`config.mk`:
```
export PLATFORM = ihp-sg13g2
export DESIGN_NAME = button_conditioner
export DESIGN_NICKNAME = d
export VERILOG_FILES = /design/src/rtl/button_conditioner_pkg.sv /design/src/rtl/button_conditioner_debounce_filter.sv /design/src/rtl/button_conditioner.sv
export SDC_FILE = /design/constraint.sdc
export NUM_CORES = 1
export LEC_CHECK = 0
export BUFFER_PORTS_ARGS = -buffer_cell sg13g2_buf_4
export CAP_MARGIN = 0
export CORE_UTILIZATION = 58
export CTS_CLUSTER_DIAMETER = 100
export DETAILED_ROUTE_END_ITERATION = 10
export PLACE_DENSITY = 0.86
export SYNTH_ARGS = -nofsm -noshare
export SYNTH_HDL_FRONTEND = slang
export SYNTH_SLANG_ARGS = --single-unit
```
`constraint.sdc`:
```
create_clock -name i_clk -period 3.9 [get_ports i_clk]
set_clock_uncertainty 0.05 [all_clocks]
set_input_delay 0.195 -clock i_clk [delete_from_list [all_inputs] [get_ports i_clk]]
set_output_delay 0.195 -clock i_clk [all_outputs]
set_load 0.05 [all_outputs]
```
`src/rtl/button_conditioner_pkg.sv`:
```
// Shared constants and key state encoding for the button conditioner.
package button_conditioner_pkg;

  // 20 ms at a 50 MHz clock
  localparam int unsigned DEFAULT_DEBOUNCE_CYCLES = 1000000;

  typedef enum logic [1:0] {
    KEY_IDLE         = 2'd0,
    KEY_PRESS_WAIT   = 2'd1,
    KEY_PRESSED      = 2'd2,
    KEY_RELEASE_WAIT = 2'd3
  } key_state_t;

  function automatic int unsigned cnt_width(input int unsigned cycles);
    return $clog2(cycles + 1);
  endfunction

endpackage

```
`src/rtl/button_conditioner_debounce_filter.sv`:
```
// One-bit debounce: 2-flop synchronizer, saturating stability counter, stable level.
// A clean edge reaches o_stable DEBOUNCE_CYCLES+2 clocks after it is first sampled.
module debounce_filter
  import button_conditioner_pkg::*;
#(
  parameter int unsigned DEBOUNCE_CYCLES = DEFAULT_DEBOUNCE_CYCLES,
  parameter logic        RESET_LEVEL     = 1'b0
) (
  input  logic i_clk,
  input  logic i_reset_n,
  input  logic i_raw,
  output logic o_stable,
  output logic o_pending,
  output logic o_update
);

  localparam int unsigned   CW       = cnt_width(DEBOUNCE_CYCLES);
  localparam logic [CW-1:0] CNT_DONE = CW'(DEBOUNCE_CYCLES);

  logic          r_sync1;
  logic          r_sync2;
  logic          r_stable;
  logic [CW-1:0] r_cnt;
  logic          w_pending;
  logic          w_update;

  always_ff @(posedge i_clk or negedge i_reset_n) begin
    if (!i_reset_n) begin
      r_sync1 <= RESET_LEVEL;
      r_sync2 <= RESET_LEVEL;
    end else begin
      r_sync1 <= i_raw;
      r_sync2 <= r_sync1;
    end
  end

  assign w_pending = r_sync2 ^ r_stable;
  assign w_update  = w_pending && (r_cnt == CNT_DONE);

  // Any sample that agrees with the stable level throws away the partial count.
  always_ff @(posedge i_clk or negedge i_reset_n) begin
    if (!i_reset_n) begin
      r_stable <= RESET_LEVEL;
      r_cnt    <= '0;
    end else if (w_update) begin
      r_stable <= r_sync2;
      r_cnt    <= '0;
    end else if (!w_pending) begin
      r_cnt    <= '0;
    end else if (r_cnt < CNT_DONE) begin
      r_cnt    <= r_cnt + 1'b1;
    end
  end

  assign o_stable  = r_stable;
  assign o_pending = w_pending;
  assign o_update  = w_update;

endmodule

```
`src/rtl/button_conditioner.sv`:
```
// Debounces N_KEYS active-low push-buttons (press pulse + held level) and N_SW slide switches.
// Every output is a flop; a clean edge shows up DEBOUNCE_CYCLES+2 clocks after first sampling.
module button_conditioner
  import button_conditioner_pkg::*;
#(
  parameter int unsigned DEBOUNCE_CYCLES = DEFAULT_DEBOUNCE_CYCLES,
  parameter int unsigned N_KEYS          = 2,
  parameter int unsigned N_SW            = 4
) (
  input  logic              i_clk,
  input  logic              i_reset_n,
  input  logic [N_KEYS-1:0] i_key_n,
  input  logic [N_SW-1:0]   i_sw,
  output logic [N_KEYS-1:0] o_key_press,
  output logic [N_KEYS-1:0] o_key_level,
  output logic [N_SW-1:0]   o_sw_stable,
  output logic              o_sw_changed
);

  logic [N_KEYS-1:0] w_key_pending;
  logic [N_KEYS-1:0] w_key_update;
  logic [N_KEYS-1:0] w_key_stable_unused;
  logic [N_SW-1:0]   w_sw_update;
  logic [N_SW-1:0]   w_sw_pending_unused;
  logic              r_sw_changed;

  for (genvar k = 0; k < N_KEYS; k++) begin : g_key
    key_state_t r_state;
    logic       r_press;
    logic       r_level;

    debounce_filter #(
      .DEBOUNCE_CYCLES (DEBOUNCE_CYCLES),
      .RESET_LEVEL     (1'b1)
    ) u_filter (
      .i_clk     (i_clk),
      .i_reset_n (i_reset_n),
      .i_raw     (i_key_n[k]),
      .o_stable  (w_key_stable_unused[k]),
      .o_pending (w_key_pending[k]),
      .o_update  (w_key_update[k])
    );

    // The filter counts the candidate; the FSM tracks direction so only presses pulse.
    always_ff @(posedge i_clk or negedge i_reset_n) begin
      if (!i_reset_n) begin
        r_state <= KEY_IDLE;
        r_press <= 1'b0;
        r_level <= 1'b0;
      end else begin
        r_press <= 1'b0;
        case (r_state)
          KEY_IDLE: begin
            if (w_key_pending[k]) r_state <= KEY_PRESS_WAIT;
          end
          KEY_PRESS_WAIT: begin
            if (w_key_update[k]) begin
              r_state <= KEY_PRESSED;
              r_press <= 1'b1;
              r_level <= 1'b1;
            end else if (!w_key_pending[k]) begin
              r_state <= KEY_IDLE;
            end
          end
          KEY_PRESSED: begin
            if (w_key_pending[k]) r_state <= KEY_RELEASE_WAIT;
          end
          KEY_RELEASE_WAIT: begin
            if (w_key_update[k]) begin
              r_state <= KEY_IDLE;
              r_level <= 1'b0;
            end else if (!w_key_pending[k]) begin
              r_state <= KEY_PRESSED;
            end
          end
        endcase
      end
    end

    assign o_key_press[k] = r_press;
    assign o_key_level[k] = r_level;
  end

  for (genvar s = 0; s < N_SW; s++) begin : g_sw
    debounce_filter #(
      .DEBOUNCE_CYCLES (DEBOUNCE_CYCLES),
      .RESET_LEVEL     (1'b0)
    ) u_filter (
      .i_clk     (i_clk),
      .i_reset_n (i_reset_n),
      .i_raw     (i_sw[s]),
      .o_stable  (o_sw_stable[s]),
      .o_pending (w_sw_pending_unused[s]),
      .o_update  (w_sw_update[s])
    );
  end

  // Registered on the same edge that loads o_sw_stable, so the two line up.
  always_ff @(posedge i_clk or negedge i_reset_n) begin
    if (!i_reset_n) begin
      r_sw_changed <= 1'b0;
    end else begin
      r_sw_changed <= |w_sw_update;
    end
  end

  assign o_sw_changed = r_sw_changed;

endmodule

```
==> results of run 1 <==
sequential cells by signal (all words and copies together) (netlist names):
name and flops:
g_sw.u_filter.o_stable 4, g_key.u_filter.r_sync1 2, o_sw_changed 1, g_sw.u_filter.r_sync1 4, g_key.u_filter.r_sync2 2, g_key.u_filter.r_cnt 40, g_sw.u_filter.r_sync2 4, g_key.r_state 4
g_key.u_filter.o_stable 2, g_key.r_press 2, g_sw.u_filter.r_cnt 80, g_key.r_level 2
path summary, 6_finish.rpt:
path                       slack (ps)                   endpoint                 startpoint  cells after the start
min in group asynchronous         360  g_sw[0].u_filter.o_stable                  i_reset_n                      2
max in group asynchronous        2500  g_sw[1].u_filter.r_cnt[1]                  i_reset_n                      6
setup / recovery                 2000  g_sw[2].u_filter.r_cnt[2]  g_sw[2].u_filter.o_stable                      7
hold / removal                    140   g_sw[1].u_filter.r_sync2   g_sw[1].u_filter.r_sync1                      0
hold reg to reg                   140   g_sw[1].u_filter.r_sync2   g_sw[1].u_filter.r_sync1                      0
setup reg to reg                 2000  g_sw[2].u_filter.r_cnt[2]  g_sw[2].u_filter.o_stable                      7
cell usage in the layout, fill, tap and decap left out:
cell,Yosys,layout
xor2_1,29,29
a21oi_2,1,1
buf_1,55,45
and3_1,5,5
nor3_2,1,1
or2_1,13,13
dfrbpq_1,147,147
a21oi_1,49,49
or4_1,8,8
a221oi_1,4,4
dlygate4sd3_1,0,7
xnor2_1,56,56
nor2b_1,15,15
nor4_2,2,2
and2_1,21,21
nand3b_1,7,7
nand3_1,35,35
o21ai_1,59,59
and4_1,15,15
or3_1,17,17
a21o_1,10,10
nor4_1,27,27
buf_8,2,33
nand4_1,42,42
nor3_1,28,28
nor2_1,91,91
buf_16,0,16
nand2_1,48,48
buf_4,0,16
nand2b_1,13,13
a22oi_1,1,1
inv_1,41,54
mux2_1,12,12
report_power, final:
| group | switching, uW | total, uW | internal (uW) |
|---|---|---|---|
| sequential | 15.8 | 2080 | 2060 |
| combinational | 47.0 | 75.1 | 28.0 |
| clock | 524 | 1750 | 1220 |
critical path: stages, from the launching register on:
cell,delay (ps)
dfrbpq_1,200
xnor2_1,240
nor4_1,220
nand4_1,410
and2_1,240
buf_1,170
or3_1,170
a21oi_1,70
cells by family after synthesis:
| kind of cell | count (synthesis) |
|---|---|
| flip-flops | 147 |
| AND/OR/NAND/NOR | 388 |
| multiplexers | 12 |
| buffers and inverters | 121 |
| XOR/XNOR | 85 |
| AO/OA/AOI/OAI | 124 |
per-stage QoR:
step / cell area, um^2 / setup WS [ps] / util [%]
floorplan: 14400 / 2460 / -
global placement: 14300 / 2150 / 58.7
detailed placement: 14300 / 2080 / 58.7
CTS: 16000 / 2060 / 65.7
global route: 16000 / 1880 / 65.7
finish: 16000 / 2000 / 65.7
layout make-up:
type	instances	share of cell area, %
Sequential cell	147	45.1
Multi-Input combinational cell	609	39.4
Clock buffer	49	9.42
Timing Repair Buffer	68	4.21
Inverter	41	1.40
Clock inverter	13	0.443
per-layer routing:
layer   share of wire, %  global-route usage, %  up-vias  routed length (um)
Metal1                 -                      -     3208                   -
Metal2                56                   20.9     2788               11900
Metal3                41                   12.0      163                8700
Metal4               3.2                 0.0723        2                 684
Metal5            0.0094                      0        -                   2
repair_timing:
item                                   4_1_cts  5_1_grt
hold buffers                                 7        0
endpoints found under the hold margin        8        0
setup endpoints to repair                    0        0
==> results by group, run 1 <==
Timing
  • Final setup vio count: 0
  • Fin. Hold Viols: 0
  • Rel. slew slack: roughly 80%
  • Max-fanout violation count: 1
  • Worst-margin pin slew: 446 ps
  • F_max: 525 MHz
  • Setup TNS: 0 ps
  • Final Max Tran Viols: 0
  • Unrepaired setup endpoints after global routing: no
  • Period minus WS final: about 1900 ps
  • WHS: 141 ps
  • Final period utilization: about 49%

Layout
  • Register area: 7200 um^2
  • Filler instances: around 1100
  • Syn-to-layout area delta: 11.1%
  • Layout Cells excl Fill: around 900
  • Area of the multi-input gates: about 6300 um^2
  • Layout cell share with drive strength beyond 1: under 10%
  • Diodes inserted: 0
  • Nets: about 920

Routing
  • Total number of vias: roughly 6000
  • Initial DRC count: 395
  • Via-per-instance ratio: between 6 and 7
  • Drt first pass iters: 4
  • Routed Antenna Nets: 0
  • Final WL: between 20000 and 25000 um
  • Routed len/inst: around 23 um
  • Drc violations: 0

Yosys
  • Simple-gate share of the synthesized area: 25.4%
  • Post-synth top cells: dfrbpq_1, nor2_1, o21ai_1
  • Area contributors post-synth: dfrbpq_1, xnor2_1, nor2_1, o21ai_1, nand4_1
  • Main combinational cell family by area after synthesis: simple AND/OR/NAND/NOR gates
  • Primary FF master, synth: dfrbpq_1
  • Area leader, netlist: dfrbpq_1
  • Synth top area share: 50.1%
  • Register area share after synthesis: between 50 and 60%
  • Synthesized area per cell: ~16 um^2
  • Synth cell types: 31
  • Post-Synthesis Cells: 877
  • Mapped Nets: approximately 890
  • Most numerous cell in the Yosys netlist: dfrbpq_1
  • Compound-cell area share of the yosys netlist: under 10%
  • Yosys Warn Count: 1
  • Syn Std Cell Area: 14400 um^2
  • Mux cell area share after synthesis: roughly 1.5%
  • Seq cells post-synth: roughly 150
  • XOR/XNOR Fraction of Synth Area: ~8.6%

Power and ir drop
  • Static Leak: 0.633 uW
  • Pwr per Cell Area: 244 nW/um^2
  • Power Total: a little under 4000 uW
  • Peak supply drop: 3.69 mV

Floorplan
  • Number of core rows: slightly above 40
  • Ports: 17
  • Die H: approximately 190 um
  • Core ar.: approximately 24000 um^2
  • Initial core utilization: about three fifths
  • Die X: ~190 um
  • N_taps: 0
  • Die ar.: between 30000 and 40000 um^2

GRT
  • Initial antenna violation count: 0
  • Vias in the first global route: 6168
  • First-pass GRT wire length: around 36000 um
  • Total track usage: approximately 8.0%
  • Largest net degree at the start of global routing: 17
  • Global route overflow: 0

Critical path
  • Worst-path maximum fanout: 8
  • Arrival time worst endpoint: 2090 ps
  • CP Class: reg2reg
  • Setup crit end kind: register
  • CP required: just over 4000 ps
  • CP Launch Type: register

Clocking
  • CTS tree: built
  • Worst-path clk slew: 30 ps
  • TritonCTS Buffers: around 50
  • Clock Tree Root: buf_8
  • # resized after CTS: 0
  • Max clock buf depth: 3
  • Clock Sink Count: roughly 150
  • Post-CTS setup buffers: 0
  • Worst-Skew Late Latency: ~370 ps
  • H-tree levels: 5

Min path
  • Hold WC Path Type: reg2reg

Job
  • Maxcap violations: 0

Status
  • Status: finished, violations left
  • Failing checks: fanout limit

Placed design
  • Detailed placer's ending HPWL: 14700 um
  • IO buf count: 16
  • GP Congestion: 0.450
  • Placed Instances: 858
No activity file was read; power rests on OpenSTA's default activity.
==> inputs of run 2 (changes only) <==
Clock period 3.9 ns to 2 ns, I/O delays scaled along.
==> results by group, run 2 (synthesis gave the netlist of run 1 again) <==
Status
  • Status: finished, violations left (unchanged)
  • Failing checks: fanout limit (unchanged)

GRT
  • First-pass GRT wire length: 36600 um (was 36300 um)
  • Vias in the first global route: 6079 (was 6168)
  • Total track usage: 8.11% (was 8.01%)
  • Initial antenna violation count: 0 (unchanged)
  • Global route overflow: 0 (unchanged)
  • Largest net degree at the start of global routing: 17 (unchanged)

Power and ir drop
  • Power Total: 7620 uW (was 3900 uW)
  • Pwr per Cell Area: 475 nW/um^2 (was 244 nW/um^2)
  • Peak supply drop: 6.68 mV (was 3.69 mV)
  • Static Leak: 0.622 uW (was 0.633 uW)

Clocking
  • Worst-Skew Late Latency: 360 ps (was 370 ps)
  • TritonCTS Buffers: 49 (unchanged)
  • Post-CTS setup buffers: 0 (unchanged)
  • H-tree levels: 5 (unchanged)
  • Worst-path clk slew: 20 ps (was 30 ps)
  • Clock Sink Count: 147 (unchanged)
  • Max clock buf depth: 3 (unchanged)
  • CTS tree: built (unchanged)
  • Clock Tree Root: buf_8 (unchanged)

Job
  • Maxcap violations: 0 (unchanged)

Critical path
  • Slowest library cell on the worst path: dfrbpq_1 (was nand4_1)
  • CP startpoint: g_sw[2].u_filter.o_stable (unchanged)
  • Worst-path maximum fanout: 8 (unchanged)
  • CP required: 2180 ps (was 4090 ps)
  • CP Class: reg2reg (unchanged)
  • Worst path cell trace: xnor2_1, nor4_1, nand4_1, and2_1, buf_1, or4_1, o21ai_1 (was xnor2_1, nor4_1, nand4_1, and2_1, buf_1, or3_1, a21oi_1)
  • Arrival time worst endpoint: 1840 ps (was 2090 ps)
  • CP peak stage delay: 230 ps (was 410 ps)
  • Setup crit end kind: register (unchanged)
  • CP bufs+invs: 1 (unchanged)
  • CP Launch Type: register (unchanged)
  • FF-to-FF Start: g_sw[2].u_filter.o_stable (unchanged)
  • Crit-path leading delay family: simple AND/OR/NAND/NOR gates (unchanged)

Routing
  • Drc violations: 0 (unchanged)
  • Routed Antenna Nets: 0 (unchanged)
  • Final WL: 21700 um (was 21300 um)
  • Wire length on Metal4: 658 um (was 684 um)
  • Drt first pass iters: 4 (unchanged)
  • Initial DRC count: 388 (was 395)
  • Metal2 WL: 12300 um (was 11900 um)
  • Metal3 routed WL: 8770 um (was 8700 um)
  • Max layer used: Metal5 (unchanged)
  • Total number of vias: 6192 (was 6161)
  • Via-per-instance ratio: 6.61 (was 6.65)
  • Routed len/inst: 23.2 um (was 23.0 um)

Placed design
  • Detailed placer's ending HPWL: 15100 um (was 14700 um)
  • GP Congestion: 0.458 (was 0.450)
  • IO buf count: 16 (unchanged)

Layout
  • Max reg flops: 80 (unchanged)
  • Diodes inserted: 0 (unchanged)
  • Top flop regs: g_sw.u_filter.r_cnt x80, g_key.u_filter.r_cnt x40 (unchanged)
  • Layout cell share with drive strength beyond 1: 7.79% (was 7.44%)
  • Filler instances: 1128 (was 1087)
  • Largest reg by FF count: g_sw.u_filter.r_cnt (unchanged)
  • Syn-to-layout area delta: 11.6% (was 11.1%)
  • Area of the multi-input gates: 6300 um^2 (unchanged)
  • Register area: 7200 um^2 (unchanged)
  • Nets: 934 (was 924)
  • Most frequent cells in the layout: dfrbpq_1, nor2_1, o21ai_1, xnor2_1, inv_1 (unchanged)
  • Most common cell after layout, fill and taps aside: dfrbpq_1 (unchanged)

Floorplan
  • N_taps: 0 (unchanged)
  • Die H: 192 um (unchanged)
  • Core ar.: 24300 um^2 (unchanged)
  • Die X: 192 um (unchanged)
  • Die ar.: 37000 um^2 (unchanged)
  • Initial core utilization: 59.1% (unchanged)
  • Number of core rows: 41 (unchanged)
  • Ports: 17 (unchanged)

Timing
  • Final Max Tran Viols: 0 (unchanged)
  • F_max: 604 MHz (was 525 MHz)
  • Final setup vio count: 0 (unchanged)
  • Max-fanout violation count: 1 (unchanged)
  • Fin. Hold Viols: 0 (unchanged)
  • Unrepaired setup endpoints after global routing: no (unchanged)
  • Final period utilization: 82.8% (was 48.8%)
  • Worst-margin pin slew: 431 ps (was 446 ps)
  • Rel. slew slack: 82.8% (was 82.2%)
  • Period minus WS final: 1660 ps (was 1900 ps)
  • Setup TNS: 0 ps (unchanged)

Min path
  • Hold_sp: g_sw[0].u_filter.r_sync1 (was g_sw[1].u_filter.r_sync1)
  • Hold WC Path Type: reg2reg (unchanged)
==> run 2: worst paths after layout <==
kind	depth (start not counted)	slack [ps]	to
worst max-delay path	7	340	g_sw[2].u_filter.r_cnt[15]
worst min-delay path	0	140	g_sw[0].u_filter.r_sync2
worst max register to register	7	340	g_sw[2].u_filter.r_cnt[15]
worst min register to register	0	140	g_sw[0].u_filter.r_sync2
max in group asynchronous	5	940	g_sw[3].u_filter.r_cnt[7]
min in group asynchronous	2	280	g_key[0].u_filter.r_cnt[19]
==> run 2: metal layers <==
metal / vias to the layer above / GRT usage, %
Metal1: 3229 / -
Metal5: - / 0
Metal4: 3 / 0.0723
Metal2: 2805 / 21.5
Metal3: 155 / 11.8
==> run 2: worst register-to-register path, stage delays in order (launching register included) <==
cell and delay [ps]:
dfrbpq_1 230, xnor2_1 230, nor4_1 220, nand4_1 190, and2_1 180, buf_1 180
or4_1 210, o21ai_1 50
==> run 2: area by class of cell <==
class,instances,share of cell area (%)
Clock buffer,49,9.37
Sequential cell,147,44.9
Clock inverter,13,0.441
Timing Repair Buffer,78,4.69
Multi-Input combinational cell,609,39.2
Inverter,41,1.39
==> run 2: metrics by stage <==
stage	hold WS, ps	setup slack [ps]	std cells	util [%]	instance area [um^2]
2_1_floorplan	82.2	558	877	-	14400
3_3_place_gp	135	462	868	59.0	14400
3_5_place_dp	135	414	868	59.0	14400
4_1_cts	133	348	937	66.0	16100
5_1_grt	122	237	937	66.0	16100
6_report	141	343	937	66.0	16100
==> run 2: report_power, final <==
part / internal [uW] / total, uW / switching (uW)
combinational: 55.9 / 149 / 93.0
sequential: 4020 / 4050 / 30.5
clock: 2390 / 3420 / 1030
total: 6460 / 7620 / 1160
==> run 2: repair_timing <==
action / CTS / global route
hold endpoints to repair: 7 / 0
resized for setup: 0 / 0
setup endpoints to repair: 0 / 0
hold buffers: 7 / 0
==> inputs of run 3 (changes only) <==
Settings changed: CORE_UTILIZATION 58 to 56, PLACE_DENSITY 0.86 to 0.87.
Clock period 2 ns to 1.51 ns, I/O delays scaled along.
==> results by group, run 3 (synthesis gave the netlist of run 1 again) <==
Routing
  • Final WL: 24300 um (was 21700 um)
  • Routed Antenna Nets: 0 (unchanged)
  • Routed len/inst: 24.1 um (was 23.2 um)
  • Drc violations: 0 (unchanged)
  • Drt first pass iters: 5 (was 4)
  • Initial DRC count: 566 (was 388)
  • Via-per-instance ratio: 6.63 (was 6.61)
  • Total number of vias: 6672 (was 6192)

Min path
  • Hold Path Cell Cnt: 2 (was 0)
  • Hold WC Path Type: in2reg (was reg2reg)
  • Worst Hold End: g_sw[2].u_filter.r_sync1 (was g_sw[0].u_filter.r_sync2)
  • Hold_sp: i_sw[2] (was g_sw[0].u_filter.r_sync1)

Floorplan
  • Die H: 195 um (was 192 um)
  • Core ar.: 25400 um^2 (was 24300 um^2)
  • Die ar.: 38100 um^2 (was 37000 um^2)
  • Die X: 195 um (was 192 um)
  • Ports: 17 (unchanged)
  • N_taps: 0 (unchanged)
  • Number of core rows: 42 (was 41)
  • Initial core utilization: 56.7% (was 59.1%)

Job
  • Maxcap violations: 0 (unchanged)

Critical path
  • Worst-path maximum fanout: 8 (unchanged)
  • CP Launch Type: register (unchanged)
  • Setup crit end kind: register (unchanged)
  • Reg2reg setup slack: -7 ps (was 340 ps)
  • CP Class: reg2reg (unchanged)
  • CP required: 1700 ps (was 2180 ps)
  • FF-to-FF Start: g_sw[2].u_filter.r_cnt[18] (was g_sw[2].u_filter.o_stable)
  • Reg-to-reg endpoint: g_sw[2].u_filter.r_cnt[2] (was g_sw[2].u_filter.r_cnt[15])
  • Arrival time worst endpoint: 1710 ps (was 1840 ps)
  • R2R depth: 9 (was 7)

GRT
  • Vias in the first global route: 6497 (was 6079)
  • Total track usage: 8.25% (was 8.11%)
  • First-pass GRT wire length: 38900 um (was 36600 um)
  • Global route overflow: 0 (unchanged)
  • Initial antenna violation count: 0 (unchanged)
  • Largest net degree at the start of global routing: 17 (unchanged)

Placed design
  • DP Worst Slack: -10.9 ps (was 414 ps)
  • IO buf count: 16 (unchanged)
  • Placed Instances: 910 (was 868)
  • GP Congestion: 0.460 (was 0.458)
  • Placed Instance Area: 14700 um^2 (was 14400 um^2)
  • Detailed placer's ending HPWL: 16100 um (was 15100 um)

Clocking
  • Clock Tree Root: buf_8 (unchanged)
  • H-tree levels: 5 (unchanged)
  • Max clock buf depth: 3 (unchanged)
  • Worst-path clk slew: 30 ps (was 20 ps)
  • Clock Sink Count: 147 (unchanged)
  • TritonCTS Buffers: 49 (unchanged)
  • Worst-Skew Late Latency: 380 ps (was 360 ps)
  • CTS tree: built (unchanged)

Timing
  • Rel. slew slack: 88.1% (was 82.8%)
  • Max-fanout violation count: 1 (unchanged)
  • Final setup vio count: 2 (was 0)
  • Worst-margin pin slew: 297 ps (was 431 ps)
  • F_max: 659 MHz (was 604 MHz)
  • Setup TNS: -7.82 ps (was 0 ps)
  • Fin. Hold Viols: 0 (unchanged)
  • Period minus WS final: 1520 ps (was 1660 ps)
  • Final Max Tran Viols: 0 (unchanged)
  • Worst Slack Setup Final: -7.31 ps (was 343 ps)
  • Final period utilization: 100% (was 82.8%)
  • Unrepaired setup endpoints after global routing: yes (was no)

Layout
  • Largest reg by FF count: g_sw.u_filter.r_cnt (unchanged)
  • Syn-to-layout area delta: 16.7% (was 11.6%)
  • Max reg flops: 80 (unchanged)
  • Most frequent cells in the layout: dfrbpq_1, buf_1, nor2_1, o21ai_1, xnor2_1 (was dfrbpq_1, nor2_1, o21ai_1, xnor2_1, inv_1)
  • Diodes inserted: 0 (unchanged)
  • Final Cell Area: 16800 um^2 (was 16100 um^2)
  • Post-layout util: 66.1% (was 66.0%)
  • Most common cell after layout, fill and taps aside: dfrbpq_1 (unchanged)
  • Top flop regs: g_sw.u_filter.r_cnt x80, g_key.u_filter.r_cnt x40 (unchanged)
  • Layout Cells excl Fill: 1007 (was 937)
  • Layout cell share with drive strength beyond 1: 11.7% (was 7.79%)
  • Nets: 1004 (was 934)

Power and ir drop
  • Static Leak: 0.658 uW (was 0.622 uW)
  • Net switching power: 1540 uW (was 1160 uW)
  • Int Pwr: 8570 uW (was 6460 uW)
  • Peak supply drop: 12.7 mV (was 6.68 mV)
  • Combinational Power Share: 2.1% (was 2.0%)
  • Sw Share: 15.3% (was 15.2%)
  • Flop pwr share: 53.0% (was 53.1%)
  • Pwr per Cell Area: 603 nW/um^2 (was 475 nW/um^2)
  • Clk network pwr share: 44.9% (about the same)

Status
  • Failing checks: fanout limit, setup timing (was fanout limit)
  • Status: finished, violations left (unchanged)
run 3: cell type report:
type,instances,area (um^2)
Sequential cell,147,7220
Timing Repair Buffer,148,1320
Clock inverter,13,70.8
Multi-Input combinational cell,609,6440
Clock buffer,49,1500
Fill cell,1135,8600
Inverter,41,223
run 3: worst max path at each step:
stage | slack (ps) | from | end
2_1_floorplan | 70 | g_sw[2].u_filter.r_cnt[1] | g_sw[2].u_filter.r_cnt[19]
3_3_place_gp | 70 | g_key[0].u_filter.r_cnt[12] | g_key[0].u_filter.r_cnt[2]
3_5_place_dp | -10 | g_sw[2].u_filter.r_cnt[16] | g_sw[2].u_filter.r_cnt[2]
4_1_cts | 3 | g_sw[0].u_filter.r_cnt[11] | g_sw[0].u_filter.r_cnt[12]
5_1_grt | -110 | g_sw[2].u_filter.r_cnt[2] | g_sw[2].u_filter.r_cnt[18]
6_report | -7 | g_sw[2].u_filter.r_cnt[18] | g_sw[2].u_filter.r_cnt[2]
run 3: power by group through the flow:
stage / registers, uW / clock network [uW] / logic (uW)
6_report: 5360 / 4540 / 215
5_1_grt: 5360 / 4780 / 237
3_3_place_gp: 5400 / 0 / 191
4_1_cts: 5360 / 4570 / 213
2_1_floorplan: 5380 / 0 / 119
3_5_place_dp: 5400 / 0 / 196
run 3: critical path, cell delays in order (launching register included):
cell      delay (ps)
dfrbpq_1         240
nand4_1          190
buf_1            120
buf_1             80
or3_1            170
a21oi_2          100
and2_2           150
buf_4            120
o21ai_1           70
a21oi_1           90
run 3: metrics by stage:
stage                     total power (uW)  hold WS (ps)
after floorplan                       5500          57.7
after global placement                5590           117
after detailed placement              5590           118
after CTS                            10100          88.7
after global routing                 10400          51.4
final                                10100           117
run 3: what timing repair did:
item,CTS,global route
endpoints found under the setup margin,3,79
setup buffers,4,24
resized for setup,2,37
hold buffers,7,0
hold endpoints to repair,11,0
pin swaps,2,21
run 3: metal layers:
metal	routed length [um]	GRT usage, %	up-vias
Metal1	-	-	3363
Metal2	13700	22.2	3102
Metal3	9540	11.8	203
Metal4	1020	0.209	4
Metal5	20	0	-
